$ cat src/rtl/conditional_3d_array_pkg.sv
// Shared types and helpers for the conditional 3-D array row sequencer.
package conditional_3d_array_pkg;

    typedef enum logic [1:0] {
        IDLE = 2'd0,
        RUN  = 2'd1,
        DONE = 2'd2
    } seq_state_t;

    function automatic int row_idx_width(input int rows);
        return (rows <= 1) ? 1 : $clog2(rows);
    endfunction

endpackage

$ cat src/rtl/conditional_row_register.sv
// Registered valid/ready output stage: captures the selected row, its index and
// the last-row flag whenever the stage is empty or being drained.
module conditional_row_register #(
    parameter int BIT_WIDTH = 4,
    parameter int COLS      = 8,
    parameter int IDX_W     = 3
) (
    input  logic                      clk,
    input  logic                      rst_n,
    input  logic                      clear,
    input  logic                      load,
    input  logic                      fill,
    input  logic                      cond,
    input  logic [COLS*BIT_WIDTH-1:0] true_row,
    input  logic [COLS*BIT_WIDTH-1:0] false_row,
    input  logic [IDX_W-1:0]          idx,
    input  logic                      last,
    output logic                      out_valid,
    output logic [COLS*BIT_WIDTH-1:0] out_row,
    output logic [IDX_W-1:0]          out_row_idx,
    output logic                      out_last
);

    always_ff @(posedge clk or negedge rst_n) begin
        if (!rst_n) begin
            out_valid   <= 1'b0;
            out_row     <= '0;
            out_row_idx <= '0;
            out_last    <= 1'b0;
        end else if (clear) begin
            out_valid <= 1'b0;
        end else if (load) begin
            // With no rows left to fetch, a drained stage simply goes empty.
            if (fill) begin
                out_row     <= cond ? true_row : false_row;
                out_row_idx <= idx;
                out_last    <= last;
                out_valid   <= 1'b1;
            end else begin
                out_valid <= 1'b0;
            end
        end
    end

endmodule

$ cat src/rtl/conditional_3d_array_row_sequencer.sv
// Streams one conditionally selected array, one row per beat, to a valid/ready consumer.
// Optional abort input/aborted output enabled by CONDITIONAL_3D_ARRAY_SEQ_ABORT_EN.
module conditional_3d_array_row_sequencer
    import conditional_3d_array_pkg::*;
#(
    parameter int BIT_WIDTH = 4,
    parameter int ROWS      = 8,
    parameter int COLS      = 8,
    localparam int ROW_IDX_W = row_idx_width(ROWS)
) (
    input  logic                      clk,
    input  logic                      rst_n,
    input  logic                      start_valid,
    output logic                      start_ready,
    input  logic                      start_condition,
    output logic [ROW_IDX_W-1:0]      row_idx,
    input  logic [COLS*BIT_WIDTH-1:0] if_true_row,
    input  logic [COLS*BIT_WIDTH-1:0] if_false_row,
    output logic                      out_valid,
    input  logic                      out_ready,
    output logic [COLS*BIT_WIDTH-1:0] out_row,
    output logic [ROW_IDX_W-1:0]      out_row_idx,
    output logic                      out_last,
    output logic                      busy,
    output logic                      done
`ifdef CONDITIONAL_3D_ARRAY_SEQ_ABORT_EN
    ,
    input  logic                      abort,
    output logic                      aborted
`endif
);

    localparam int CNT_W = $clog2(ROWS + 1);
    localparam logic [CNT_W-1:0]     ROWS_C   = CNT_W'(ROWS);
    localparam logic [CNT_W-1:0]     LAST_C   = CNT_W'(ROWS - 1);
    localparam logic [ROW_IDX_W-1:0] LAST_IDX = ROW_IDX_W'(ROWS - 1);

    seq_state_t     state;
    seq_state_t     state_next;
    logic           cond_q;
    logic [CNT_W-1:0] rd_q;
    logic           fill;
    logic           load;
    logic           last_hs;
    logic           kill;

    assign fill    = (rd_q < ROWS_C);
    assign load    = (state == RUN) && (!out_valid || out_ready);
    assign last_hs = (state == RUN) && out_valid && out_ready && out_last;
    assign row_idx = fill ? rd_q[ROW_IDX_W-1:0] : LAST_IDX;

`ifdef CONDITIONAL_3D_ARRAY_SEQ_ABORT_EN
    assign kill = (state == RUN) && abort;

    always_ff @(posedge clk or negedge rst_n) begin
        if (!rst_n) begin
            aborted <= 1'b0;
        end else begin
            aborted <= kill;
        end
    end
`else
    assign kill = 1'b0;
`endif

    always_ff @(posedge clk or negedge rst_n) begin
        if (!rst_n) begin
            state <= IDLE;
        end else begin
            state <= state_next;
        end
    end

    always_comb begin
        state_next  = state;
        start_ready = 1'b0;
        busy        = 1'b1;
        done        = 1'b0;
        case (state)
            IDLE: begin
                start_ready = 1'b1;
                busy        = 1'b0;
                if (start_valid) begin
                    state_next = RUN;
                end
            end
            RUN: begin
                // Abort wins over a coinciding final handshake, so no done pulse follows.
                if (kill) begin
                    state_next = IDLE;
                end else if (last_hs) begin
                    state_next = DONE;
                end
            end
            DONE: begin
                done       = 1'b1;
                state_next = IDLE;
            end
            default: state_next = IDLE;
        endcase
    end

    always_ff @(posedge clk or negedge rst_n) begin
        if (!rst_n) begin
            cond_q <= 1'b0;
            rd_q   <= '0;
        end else if (state == IDLE && start_valid) begin
            cond_q <= start_condition;
            rd_q   <= '0;
        end else if (load && fill) begin
            rd_q <= rd_q + CNT_W'(1);
        end
    end

    conditional_row_register #(
        .BIT_WIDTH (BIT_WIDTH),
        .COLS      (COLS),
        .IDX_W     (ROW_IDX_W)
    ) u_row_register (
        .clk         (clk),
        .rst_n       (rst_n),
        .clear       (kill),
        .load        (load),
        .fill        (fill),
        .cond        (cond_q),
        .true_row    (if_true_row),
        .false_row   (if_false_row),
        .idx         (rd_q[ROW_IDX_W-1:0]),
        .last        (rd_q == LAST_C),
        .out_valid   (out_valid),
        .out_row     (out_row),
        .out_row_idx (out_row_idx),
        .out_last    (out_last)
    );

endmodule

$ cat config.mk
export PLATFORM = ihp-sg13g2
export DESIGN_NAME = conditional_3d_array_row_sequencer
export DESIGN_NICKNAME = d
export VERILOG_FILES = /design/src/rtl/conditional_3d_array_pkg.sv /design/src/rtl/conditional_row_register.sv /design/src/rtl/conditional_3d_array_row_sequencer.sv
export SDC_FILE = /design/constraint.sdc
export NUM_CORES = 1
export LEC_CHECK = 0
export ABC_AREA = 1
export BUFFER_PORTS_ARGS = -buffer_cell sg13g2_buf_2
export CORE_MARGIN = 20
export CORE_UTILIZATION = 35
export CTS_CLUSTER_DIAMETER = 100
export CTS_CLUSTER_SIZE = 4
export DETAILED_ROUTE_END_ITERATION = 7
export HOLD_SLACK_MARGIN = 0.03
export SYNTH_ARGS = -nofsm -noshare
export SYNTH_HDL_FRONTEND = slang
export SYNTH_HIERARCHICAL = 1
export SYNTH_SLANG_ARGS = --single-unit
$ cat constraint.sdc
create_clock -name clk -period 1 [get_ports clk]
set_clock_uncertainty 0.2 [all_clocks]
set_input_delay 0.2 -clock clk [delete_from_list [all_inputs] [get_ports clk]]
set_output_delay 0.2 -clock clk [all_outputs]
set_load 0.005 [all_outputs]
==> results of run 1 <==
-- cell families after synthesis --
family          count (synthesis)  share of synthesized area (%)
xor+xnor                        1                          0.312
other cells                     1                          0.156
flops                          44                           46.4
simple gates                  238                           42.5
compound gates                  3                          0.663
buf+inv                        26                           9.64
mux                             1                          0.390
-- per-layer routing --
metal	part of all wire [%]	vias up	wire [um]	global-route usage [%]
Metal1	-	1469	-	-
Metal2	59	1156	7580	19.8
Metal3	39	50	5060	10.0
Metal4	1.4	0	174	0
Metal5	0	-	0	0
-- registers in the layout (all words and copies together), names as in the netlist --
register                    cells
u_row_register/out_row_idx      3
rd_q                            4
u_row_register/out_valid        1
cond_q                          1
u_row_register/out_row         32
state                           2
u_row_register/out_last         1
-- where the power goes --
group	switching (mW)	internal (mW)	total, mW
sequential	0.358	3.46	3.82
combinational	1.79	2.26	4.05
clock	0.391	0.342	0.734
total	2.54	6.07	8.61
-- area by class of cell --
type                            count  share of cell area [%]
Clock buffer                        9                    1.67
Tie cell                            2                   0.186
Clock inverter                      4                   0.279
Sequential cell                    44                    27.6
Multi-Input combinational cell    243                    28.0
Timing Repair Buffer              244                    41.3
Inverter                           11                   0.975
-- how the worst min path moves through the flow --
| stage | depth (start not counted) | end | start | slack (ns) |
|---|---|---|---|---|
| 2_1_floorplan | 2 | u_row_register/out_row[25] | u_row_register/out_row[25] | 0.08 |
| 3_3_place_gp | 2 | u_row_register/out_row[23] | u_row_register/out_row[23] | 0.08 |
| 3_5_place_dp | 2 | u_row_register/out_row[25] | u_row_register/out_row[25] | 0.08 |
| 4_1_cts | 4 | state[0] | start_valid | 0.06 |
| 5_1_grt | 5 | rd_q[2] | start_valid | 0.08 |
| 6_report | 5 | rd_q[2] | start_valid | 0.08 |
-- per-stage QoR --
stage | TNS, ns | setup WS (ns)
6_report | -6.39 | -0.161
5_1_grt | -9.59 | -0.227
4_1_cts | -5.92 | -0.151
3_5_place_dp | -6.94 | -0.212
3_3_place_gp | -6.47 | -0.191
2_1_floorplan | -2.88 | -0.0903
-- critical path, stage by stage, from the launching register on --
cell and delay [ns]:
dfrbpq_2 0.19, inv_2 0.03, nor2_2 0.08, nand2_2 0.06
inv_2 0.05, nand3_1 0.09, buf_4 0.11, buf_16 0.09
buf_2 0.08, nand2_1 0.03, nand2_1 0.04
-- synthesized netlist by cell type --
library cell / count / share of area, %
a21o_1: 1 / 0.27
a21oi_1: 1 / 0.20
buf_16: 3 / 2.9
buf_2: 3 / 0.59
buf_8: 9 / 4.6
dfrbpq_1: 44 / 46
inv_1: 8 / 0.94
inv_2: 1 / 0.16
inv_4: 2 / 0.47
mux2_1: 1 / 0.39
nand2_1: 160 / 25
nand2_2: 59 / 14
nand2b_1: 2 / 0.39
nand3_1: 9 / 1.8
nor2_1: 3 / 0.47
nor2_2: 3 / 0.70
nor2b_1: 2 / 0.39
o21ai_1: 1 / 0.20
tielo: 1 / 0.16
xor2_1: 1 / 0.31
-- timing repair --
| item | in CTS | in global routing |
|---|---|---|
| resized for setup | 37 | 42 |
| endpoints found under the setup margin | 47 | 50 |
| pin swaps | 17 | 12 |
| setup buffers | 6 | 4 |
| hold buffers | 67 | 0 |
| hold endpoints to repair | 35 | 0 |
==> results.md, run 1 <==
* Critical path class: reg -> reg
* Chip width at 155 um
* # setup viols final at 49
* CTS tree: done
* Reg area at 2160 um^2
* Launch point of the worst reg-to-reg path: state[0]
* Setup ws final at -0.161 ns
* FF+latch count, synth at 44
* CTS buffer count at 9
* Vias/cell at 4.80
* Nets@finish at 624
* Critical R2R Capture: u_row_register/out_row[26]
* Initial Utilization at 37.0%
* Core Area at 12600 um^2
* Pins Over Slew Limit at 0
* GP Congestion at 0.568
* RSZ-0062 raised after global routing: yes
* GRT overflow at 0
* Hold crit path type: in -> reg
* Leakage power at 377 nW
* Commonest non-fill, non-tap cell in the layout: buf_2
* Max-fanout violation count at 0
* Final worst path period need at 1.16 ns
* Non-filler cells, final at 557
* Data arrival, critical path at 1.08 ns
* I/O Buffers at 111
* Final Cycle Share at 116%
* Footprint of the multi-input gates at 2180 um^2
* Clock net sink count at 44
* Slew @ Worst Pin at 0.149 ns
* Filler Cells Inserted at 652
* Vias in the first global route at 2778
* Insertion delay to the later sink of the worst-skew pair at 0.24 ns
* Ratio of cells with drive above 1 in the final layout at 49.4%
* P per Cell Area at 1100 nW/um^2
* Crit path from: state[0]
* Failing checks: negative setup slack
* Status: complete, but fails checks
* Die footprint at 24100 um^2
* Post-DP Area at 5950 um^2
* Tap Cells at 0
* Number of DRC markers in iteration 0 at 141
* Residual DRC count at 0
* Fin Hold WS at 0.0802 ns
* Rel. slew slack at 94.1%
* Final antenna-violating net count at 0
* Mean Syn Cell Area at 14.8 um^2
* Avg WL per Cell at 23.0 um
* Clock-pin slew on the worst setup and hold paths at 0.05 ns
* ANT cells at 0
* Total power at 8.61 mW
* Global-route wire length before repair at 19000 um
* Peak Freq at 0.861 GHz
* Clk buf depth at 2
* Dpl cells at 467
* Root buffer cell: buf_4
* Cell row count at 29
* Crit path max fanout at 8
* Sequential share of the synthesized area at 46.4%
* Max VDD drop at 26800 uV
* Final-report hold violation count at 0
* Max-cap viol count at 0
* Area growth, synth to finish at 68.0%
* R2R cell count at 10
* Final core occ at 62.1%
* DR pass1 iterations at 4
* Post-Layout Inst Area at 7810 um^2
* Initial antenna violation count at 0
* YS warnings at 4
* Die height at 155 um
* Synthesized area at 4650 um^2
* CP endpoint: u_row_register/out_row[26]
* CTS H-tree lvls at 3
* Commonest non-fill, non-tap cells in the layout: buf_2 (125), nand2_1 (120), nand2_2 (99)
* Total number of vias at 2675
* Largest net degree at the start of global routing at 9
* Tot GR Track Use at 7.16%
* Unique masters post-synth at 20
* Final WL at 12800 um
* Critical Path RT at 0.92 ns
* IO Pins at 112
* DP Wirelength at 8740 um
* Mapped Cells at 314
* Worst setup SP type: register
* CP endpoint kind: register
* Flop-to-flop setup slack at -0.16 ns
No activity file was read; power rests on OpenSTA's default activity.
==> run 2: changes to the inputs <==
- CORE_UTILIZATION: 35 -> 34
==> results.md, run 2 (synthesis gave the netlist of run 1 again) <==
* Status: complete, but fails checks (unchanged)
* Failing checks: negative setup slack (unchanged)
* Post-DP Area at 5970 um^2 (was 5950 um^2)
* CTS buffer count at 9 (unchanged)
* P per Cell Area at 1100 nW/um^2 (about the same)
* Final WL at 12400 um (was 12800 um)
* Root buffer cell: buf_4 (unchanged)
* Slowest stage cell on the critical path: dfrbpq_2 (unchanged)
* Clk buf depth at 2 (unchanged)
* Total number of vias at 2655 (was 2675)
* CTS tree: done (unchanged)
* CTS H-tree lvls at 3 (unchanged)
* Tot GR Track Use at 6.91% (was 7.16%)
* Max VDD drop at 12800 uV (was 26800 uV)
* ANT cells at 0 (unchanged)
* Non-filler cells, final at 553 (was 557)
* DR pass1 iterations at 4 (unchanged)
* Residual DRC count at 0 (unchanged)
* Initial Utilization at 35.2% (was 37.0%)
* Commonest non-fill, non-tap cell in the layout: buf_2 (unchanged)
* # setup viols final at 46 (was 49)
* IO Pins at 112 (unchanged)
* DP Wirelength at 8620 um (was 8740 um)
* Max-fanout violation count at 0 (unchanged)
* Largest Register: u_row_register/out_row (unchanged)
* Tap Cells at 0 (unchanged)
* Final Cycle Share at 116% (about the same)
* Clock-pin slew on the worst setup and hold paths at 0.04 ns (was 0.05 ns)
* Pins Over Slew Limit at 0 (unchanged)
* Nets@finish at 620 (was 624)
* Global-route wire length before repair at 18600 um (was 19000 um)
* Cell mode on critical path: nand2_2
* I/O Buffers at 111 (unchanged)
* Vias/cell at 4.80 (about the same)
* Setup ws final at -0.162 ns (was -0.161 ns)
* Leakage power at 422 nW (was 377 nW)
* Die height at 157 um (was 155 um)
* CP top delay family: buffers and inverters (unchanged)
* Fin Setup TNS at -5.92 ns (was -6.39 ns)
* Number of DRC markers in iteration 0 at 153 (was 141)
* Worst setup SP type: register (unchanged)
* Commonest non-fill, non-tap cells in the layout: buf_2 (128), nand2_1 (119), nand2_2 (100) (was buf_2 (125), nand2_1 (120), nand2_2 (99))
* Worst Path Buf+Inv at 5 (unchanged)
* Peak Freq at 0.861 GHz (about the same)
* CP endpoint kind: register (unchanged)
* Critical Path RT at 0.92 ns (about the same)
* Final-report hold violation count at 0 (unchanged)
* GRT overflow at 0 (unchanged)
* Dpl cells at 462 (was 467)
* Critical path class: reg -> reg (unchanged)
* Post-Layout Inst Area at 7730 um^2 (was 7810 um^2)
* GP Congestion at 0.553 (was 0.568)
* Insertion delay to the later sink of the worst-skew pair at 0.23 ns (was 0.24 ns)
* Hold crit path type: in -> reg (unchanged)
* Final worst path period need at 1.16 ns (about the same)
* CP Cell Sequence: inv_2 > nor2_2 > nand2_2 > inv_2 > nand3_1 > buf_4 > buf_8 > buf_16 > nand2_2 > nand2_2 (was inv_2 > nor2_2 > nand2_2 > inv_2 > nand3_1 > buf_4 > buf_16 > buf_2 > nand2_1 > nand2_1)
* Ratio of cells with drive above 1 in the final layout at 51.5% (was 49.4%)
* Avg WL per Cell at 22.4 um (was 23.0 um)
* Initial antenna violation count at 0 (unchanged)
* Clock net sink count at 44 (unchanged)
* Max-cap viol count at 0 (unchanged)
* Chip width at 157 um (was 155 um)
* Critical Path Max Stage Delay at 0.20 ns (was 0.19 ns)
* Crit path max fanout at 8 (unchanged)
* Max reg flops at 32 (unchanged)
* Die footprint at 24600 um^2 (was 24100 um^2)
* Largest net degree at the start of global routing at 9 (unchanged)
* Largest regs: u_row_register/out_row: 32 flops, rd_q: 4 flops, u_row_register/out_row_idx: 3 flops (unchanged)
* Slew @ Worst Pin at 0.173 ns (was 0.149 ns)
* Final core occ at 58.4% (was 62.1%)
* Rel. slew slack at 93.1% (was 94.1%)
* Final antenna-violating net count at 0 (unchanged)
* Core Area at 13200 um^2 (was 12600 um^2)
* Vias in the first global route at 2821 (was 2778)
* Area growth, synth to finish at 66.1% (was 68.0%)
* Cell row count at 30 (was 29)
* Flop-to-flop setup slack at -0.16 ns (about the same)
* Data arrival, critical path at 1.09 ns (was 1.08 ns)
* RSZ-0062 raised after global routing: yes (unchanged)
==> run 2: final timing paths <==
path	startpoint	depth (start not counted)	end
setup reg to reg	state[0]	10	u_row_register/out_row[30]
min in group asynchronous	rst_n	2	u_row_register/out_last
hold reg to reg	u_row_register/out_row[7]	2	u_row_register/out_row[7]
max in group asynchronous	rst_n	2	state[0]
hold / removal	if_false_row[8]	5	u_row_register/out_row[8]
setup / recovery	state[0]	10	u_row_register/out_row[30]
==> run 2: worst min-delay path, stage by stage <==
cell	delay, ns
buf_2	0.06
nand2_1	0.03
nand2_1	0.07
nand2_2	0.04
nand2_2	0.04
==> run 2: timing repair <==
| item | 4_1_cts | 5_1_grt |
|---|---|---|
| hold buffers | 60 | 3 |
| setup buffers | 7 | 11 |
| setup endpoints to repair | 45 | 51 |
| hold endpoints to repair | 34 | 2 |
| resized for setup | 38 | 51 |
| pin swaps | 24 | 27 |
==> run 2: power by group <==
part           internal [mW]  switching [mW]
clock network          0.342           0.392
logic                   2.19            1.78
registers               3.48           0.356
total                   6.01            2.53
==> run 2: layout make-up <==
cell class              instances  area, um^2
flip-flops and latches         44        2170
clock buffers                   9         131
clock inverters                 4        21.8
repair buffers                240        3100
fillers                       707        5500
inverters                      11        87.1
tie cells                       2        14.5
multi-input cells             243        2200
==> run 2: metal layers <==
metal   track usage, %  wire length [um]  share of wire (%)  up-vias
Metal5               0                 0                  0        -
Metal1               -                 -                  -     1451
Metal4           0.245               270                2.2        0
Metal3            9.56              4800                 39       44
Metal2            19.0              7340                 59     1160
==> run 2: stage by stage <==
step | power [mW] | hold slack (ns) | setup WS [ns]
floorplan | 5.75 | 0.0790 | -0.0903
global placement | 6.94 | 0.0827 | -0.191
detailed placement | 7.00 | 0.0857 | -0.209
CTS | 8.13 | 0.0307 | -0.153
global route | 9.07 | 0.0390 | -0.234
finish | 8.54 | 0.0310 | -0.162
==> run 3: changes to the inputs <==
--- a/config.mk
+++ b/config.mk
@@ -9,2 +9,4 @@
 export BUFFER_PORTS_ARGS = -buffer_cell sg13g2_buf_2
+export CELL_PAD_IN_SITES_DETAIL_PLACEMENT = 1
+export CELL_PAD_IN_SITES_GLOBAL_PLACEMENT = 1
 export CORE_MARGIN = 20
@@ -15,2 +17,3 @@
 export HOLD_SLACK_MARGIN = 0.03
+export PLACE_DENSITY_LB_ADDON = 0.1
 export SYNTH_ARGS = -nofsm -noshare
--- a/constraint.sdc
+++ b/constraint.sdc
@@ -4,2 +4,2 @@
 set_output_delay 0.2 -clock clk [all_outputs]
-set_load 0.005 [all_outputs]
+set_load 0.1 [all_outputs]
==> results.md, run 3 (synthesis gave the netlist of run 1 again) <==
* Status: complete, but fails checks (unchanged)
* Failing checks: negative setup slack (unchanged)
* Slew @ Worst Pin at 0.178 ns (was 0.173 ns)
* Setup ws final at -0.193 ns (was -0.162 ns)
* Pre-CTS setup slack at -0.239 ns (was -0.209 ns)
* Hold crit path type: in -> reg (unchanged)
* Worst setup SP type: register (unchanged)
* Final antenna-violating net count at 0 (unchanged)
* Post-DP Area at 6060 um^2 (was 5970 um^2)
* CTS tree: done (unchanged)
* Flop-to-flop setup slack at -0.19 ns (was -0.16 ns)
* CTS H-tree lvls at 3 (unchanged)
* Sw Share at 41.6% (was 29.6%)
* Chip width at 157 um (unchanged)
* Total number of vias at 2637 (was 2655)
* Post-Layout Inst Area at 8300 um^2 (was 7730 um^2)
* Footprint of the multi-input gates at 2110 um^2 (was 2200 um^2)
* CTS buffer count at 9 (unchanged)
* Number of DRC markers in iteration 0 at 113 (was 153)
* Filler Cells Inserted at 852 (was 707)
* Final worst path period need at 1.19 ns (was 1.16 ns)
* Tap Cells at 0 (unchanged)
* R2R cell count at 10 (unchanged)
* Clock-pin slew on the worst setup and hold paths at 0.04 ns (about the same)
* Critical Path RT at 0.92 ns (about the same)
* Rel. slew slack at 92.9% (was 93.1%)
* Insertion delay to the later sink of the worst-skew pair at 0.23 ns (about the same)
* Launch point of the worst reg-to-reg path: state[0] (unchanged)
* Final Cycle Share at 119% (was 116%)
* Nets@finish at 617 (was 620)
* Max VDD drop at 34400 uV (was 12800 uV)
* Pins Over Slew Limit at 0 (unchanged)
* P per Cell Area at 1520 nW/um^2 (was 1100 nW/um^2)
* Initial Utilization at 35.2% (unchanged)
* Final WL at 13600 um (was 12400 um)
* Largest regs: u_row_register/out_row: 32 flops, rd_q: 4 flops, u_row_register/out_row_idx: 3 flops (unchanged)
* Die height at 157 um (unchanged)
* CP endpoint kind: register (unchanged)
* Combinational power share at 61.2% (was 46.5%)
* Commonest non-fill, non-tap cells in the layout: nand2_1 (144), buf_2 (84), nand2_2 (75) (was buf_2 (128), nand2_1 (119), nand2_2 (100))
* Critical R2R Capture: u_row_register/out_row[17] (was u_row_register/out_row[30])
* Psw at 5.25 mW (was 2.53 mW)
* Commonest non-fill, non-tap cell in the layout: nand2_1 (was buf_2)
* Max reg flops at 32 (unchanged)
* Data arrival, critical path at 1.11 ns (was 1.09 ns)
* Worst hold path depth at 5 (unchanged)
* Global-route wire length before repair at 19500 um (was 18600 um)
* Die footprint at 24600 um^2 (unchanged)
* GRT overflow at 0 (unchanged)
* Leakage power at 351 nW (was 422 nW)
* Non-filler cells, final at 553 (unchanged)
* Avg WL per Cell at 24.6 um (was 22.4 um)
* Vias in the first global route at 2836 (was 2821)
* Residual DRC count at 0 (unchanged)
* ANT cells at 0 (unchanged)
* # setup viols final at 49 (was 46)
* Cell Int Power at 7.37 mW (was 6.01 mW)
* Final-report hold violation count at 0 (unchanged)
* Largest Register: u_row_register/out_row (unchanged)
* Clock net sink count at 44 (unchanged)
* Root buffer cell: buf_4 (unchanged)
* I/O Buffers at 111 (unchanged)
* Area growth, synth to finish at 78.5% (was 66.1%)
* Core Area at 13200 um^2 (unchanged)
* DP Wirelength at 9350 um (was 8620 um)
* Clk pwr share at 6.3% (was 8.6%)
* Cell row count at 30 (unchanged)
* Critical path class: reg -> reg (unchanged)
* Vias/cell at 4.77 (was 4.80)
* Crit path from: state[0] (unchanged)
* Sequential Power Share at 32.6% (was 44.9%)
* Tot GR Track Use at 7.22% (was 6.91%)
* DR pass1 iterations at 4 (unchanged)
* Clk buf depth at 2 (unchanged)
* GP Congestion at 0.542 (was 0.553)
* Peak Freq at 0.838 GHz (was 0.861 GHz)
* Dpl cells at 460 (was 462)
* RSZ-0062 raised after global routing: yes (unchanged)
* Largest net degree at the start of global routing at 9 (unchanged)
* Ratio of cells with drive above 1 in the final layout at 52.1% (was 51.5%)
* Reg area at 2230 um^2 (was 2170 um^2)
* CP endpoint: u_row_register/out_row[17] (was u_row_register/out_row[30])
* Max-cap viol count at 0 (unchanged)
* Crit path max fanout at 6 (was 8)
* IO Pins at 112 (unchanged)
* Max-fanout violation count at 0 (unchanged)
* Initial antenna violation count at 0 (unchanged)
==> run 3: metrics by stage <==
| stage | setup TNS (ns) | power [mW] | hold WS, ns | util (%) |
|---|---|---|---|---|
| finish | -7.20 | 12.6 | 0.0286 | 62.8 |
| global route | -11.29 | 13.2 | 0.0361 | 62.8 |
| CTS | -7.58 | 12.0 | 0.0305 | 58.6 |
| detailed placement | -8.29 | 9.72 | 0.0772 | 45.8 |
| global placement | -8.35 | 9.66 | 0.0743 | 45.8 |
| floorplan | -8.31 | 8.29 | 0.0845 | - |
==> run 3: final cells by class <==
| type | count | area share [%] |
|---|---|---|
| Clock inverter | 4 | 0.262 |
| Tie cell | 2 | 0.175 |
| Sequential cell | 44 | 26.9 |
| Multi-Input combinational cell | 243 | 25.4 |
| Clock buffer | 12 | 1.84 |
| Timing Repair Buffer | 237 | 44.3 |
| Inverter | 11 | 1.09 |
==> run 3: layer usage <==
layer | track usage (%) | share of wire (%) | vias up | routed length, um
Metal1 | - | - | 1448 | -
Metal2 | 20.2 | 61 | 1160 | 8220
Metal3 | 9.98 | 39 | 29 | 5240
Metal4 | 0 | 0.89 | 0 | 121
Metal5 | 0 | 0 | - | 0
==> run 3: worst min path at each step <==
stage	from	endpoint	slack, ns
after detailed placement	u_row_register/out_row[11]	u_row_register/out_row[11]	0.08
after CTS	rst_n	state[1]	0.03
after global placement	u_row_register/out_row_idx[0]	u_row_register/out_row_idx[0]	0.07
final	if_false_row[7]	u_row_register/out_row[7]	0.03
after global routing	if_true_row[15]	u_row_register/out_row[15]	0.04
after floorplan	rd_q[2]	u_row_register/out_row_idx[2]	0.08
==> run 3: power by group through the flow <==
stage | clock (mW) | sequential [mW] | combinational, mW
global route | 0.891 | 4.17 | 8.15
global placement | 0 | 3.86 | 5.81
finish | 0.792 | 4.11 | 7.72
floorplan | 0 | 6.02 | 2.27
CTS | 0.825 | 4.03 | 7.10
detailed placement | 0 | 3.87 | 5.85
==> run 3: worst max-delay path, stage by stage, from the launching register on <==
cell and delay [ns]:
dfrbpq_2 0.20, inv_2 0.03, nor2_2 0.07, nand2_2 0.06
inv_2 0.04, buf_2 0.07, nand3_1 0.09, buf_4 0.13
buf_4 0.11, nand2_2 0.04, nand2_2 0.04
==> run 3: what timing repair did <==
item,CTS,global route
pin swaps,6,5
resized for setup,109,55
endpoints found under the setup margin,84,82
setup buffers,31,21
hold buffers,45,5
hold endpoints to repair,26,9
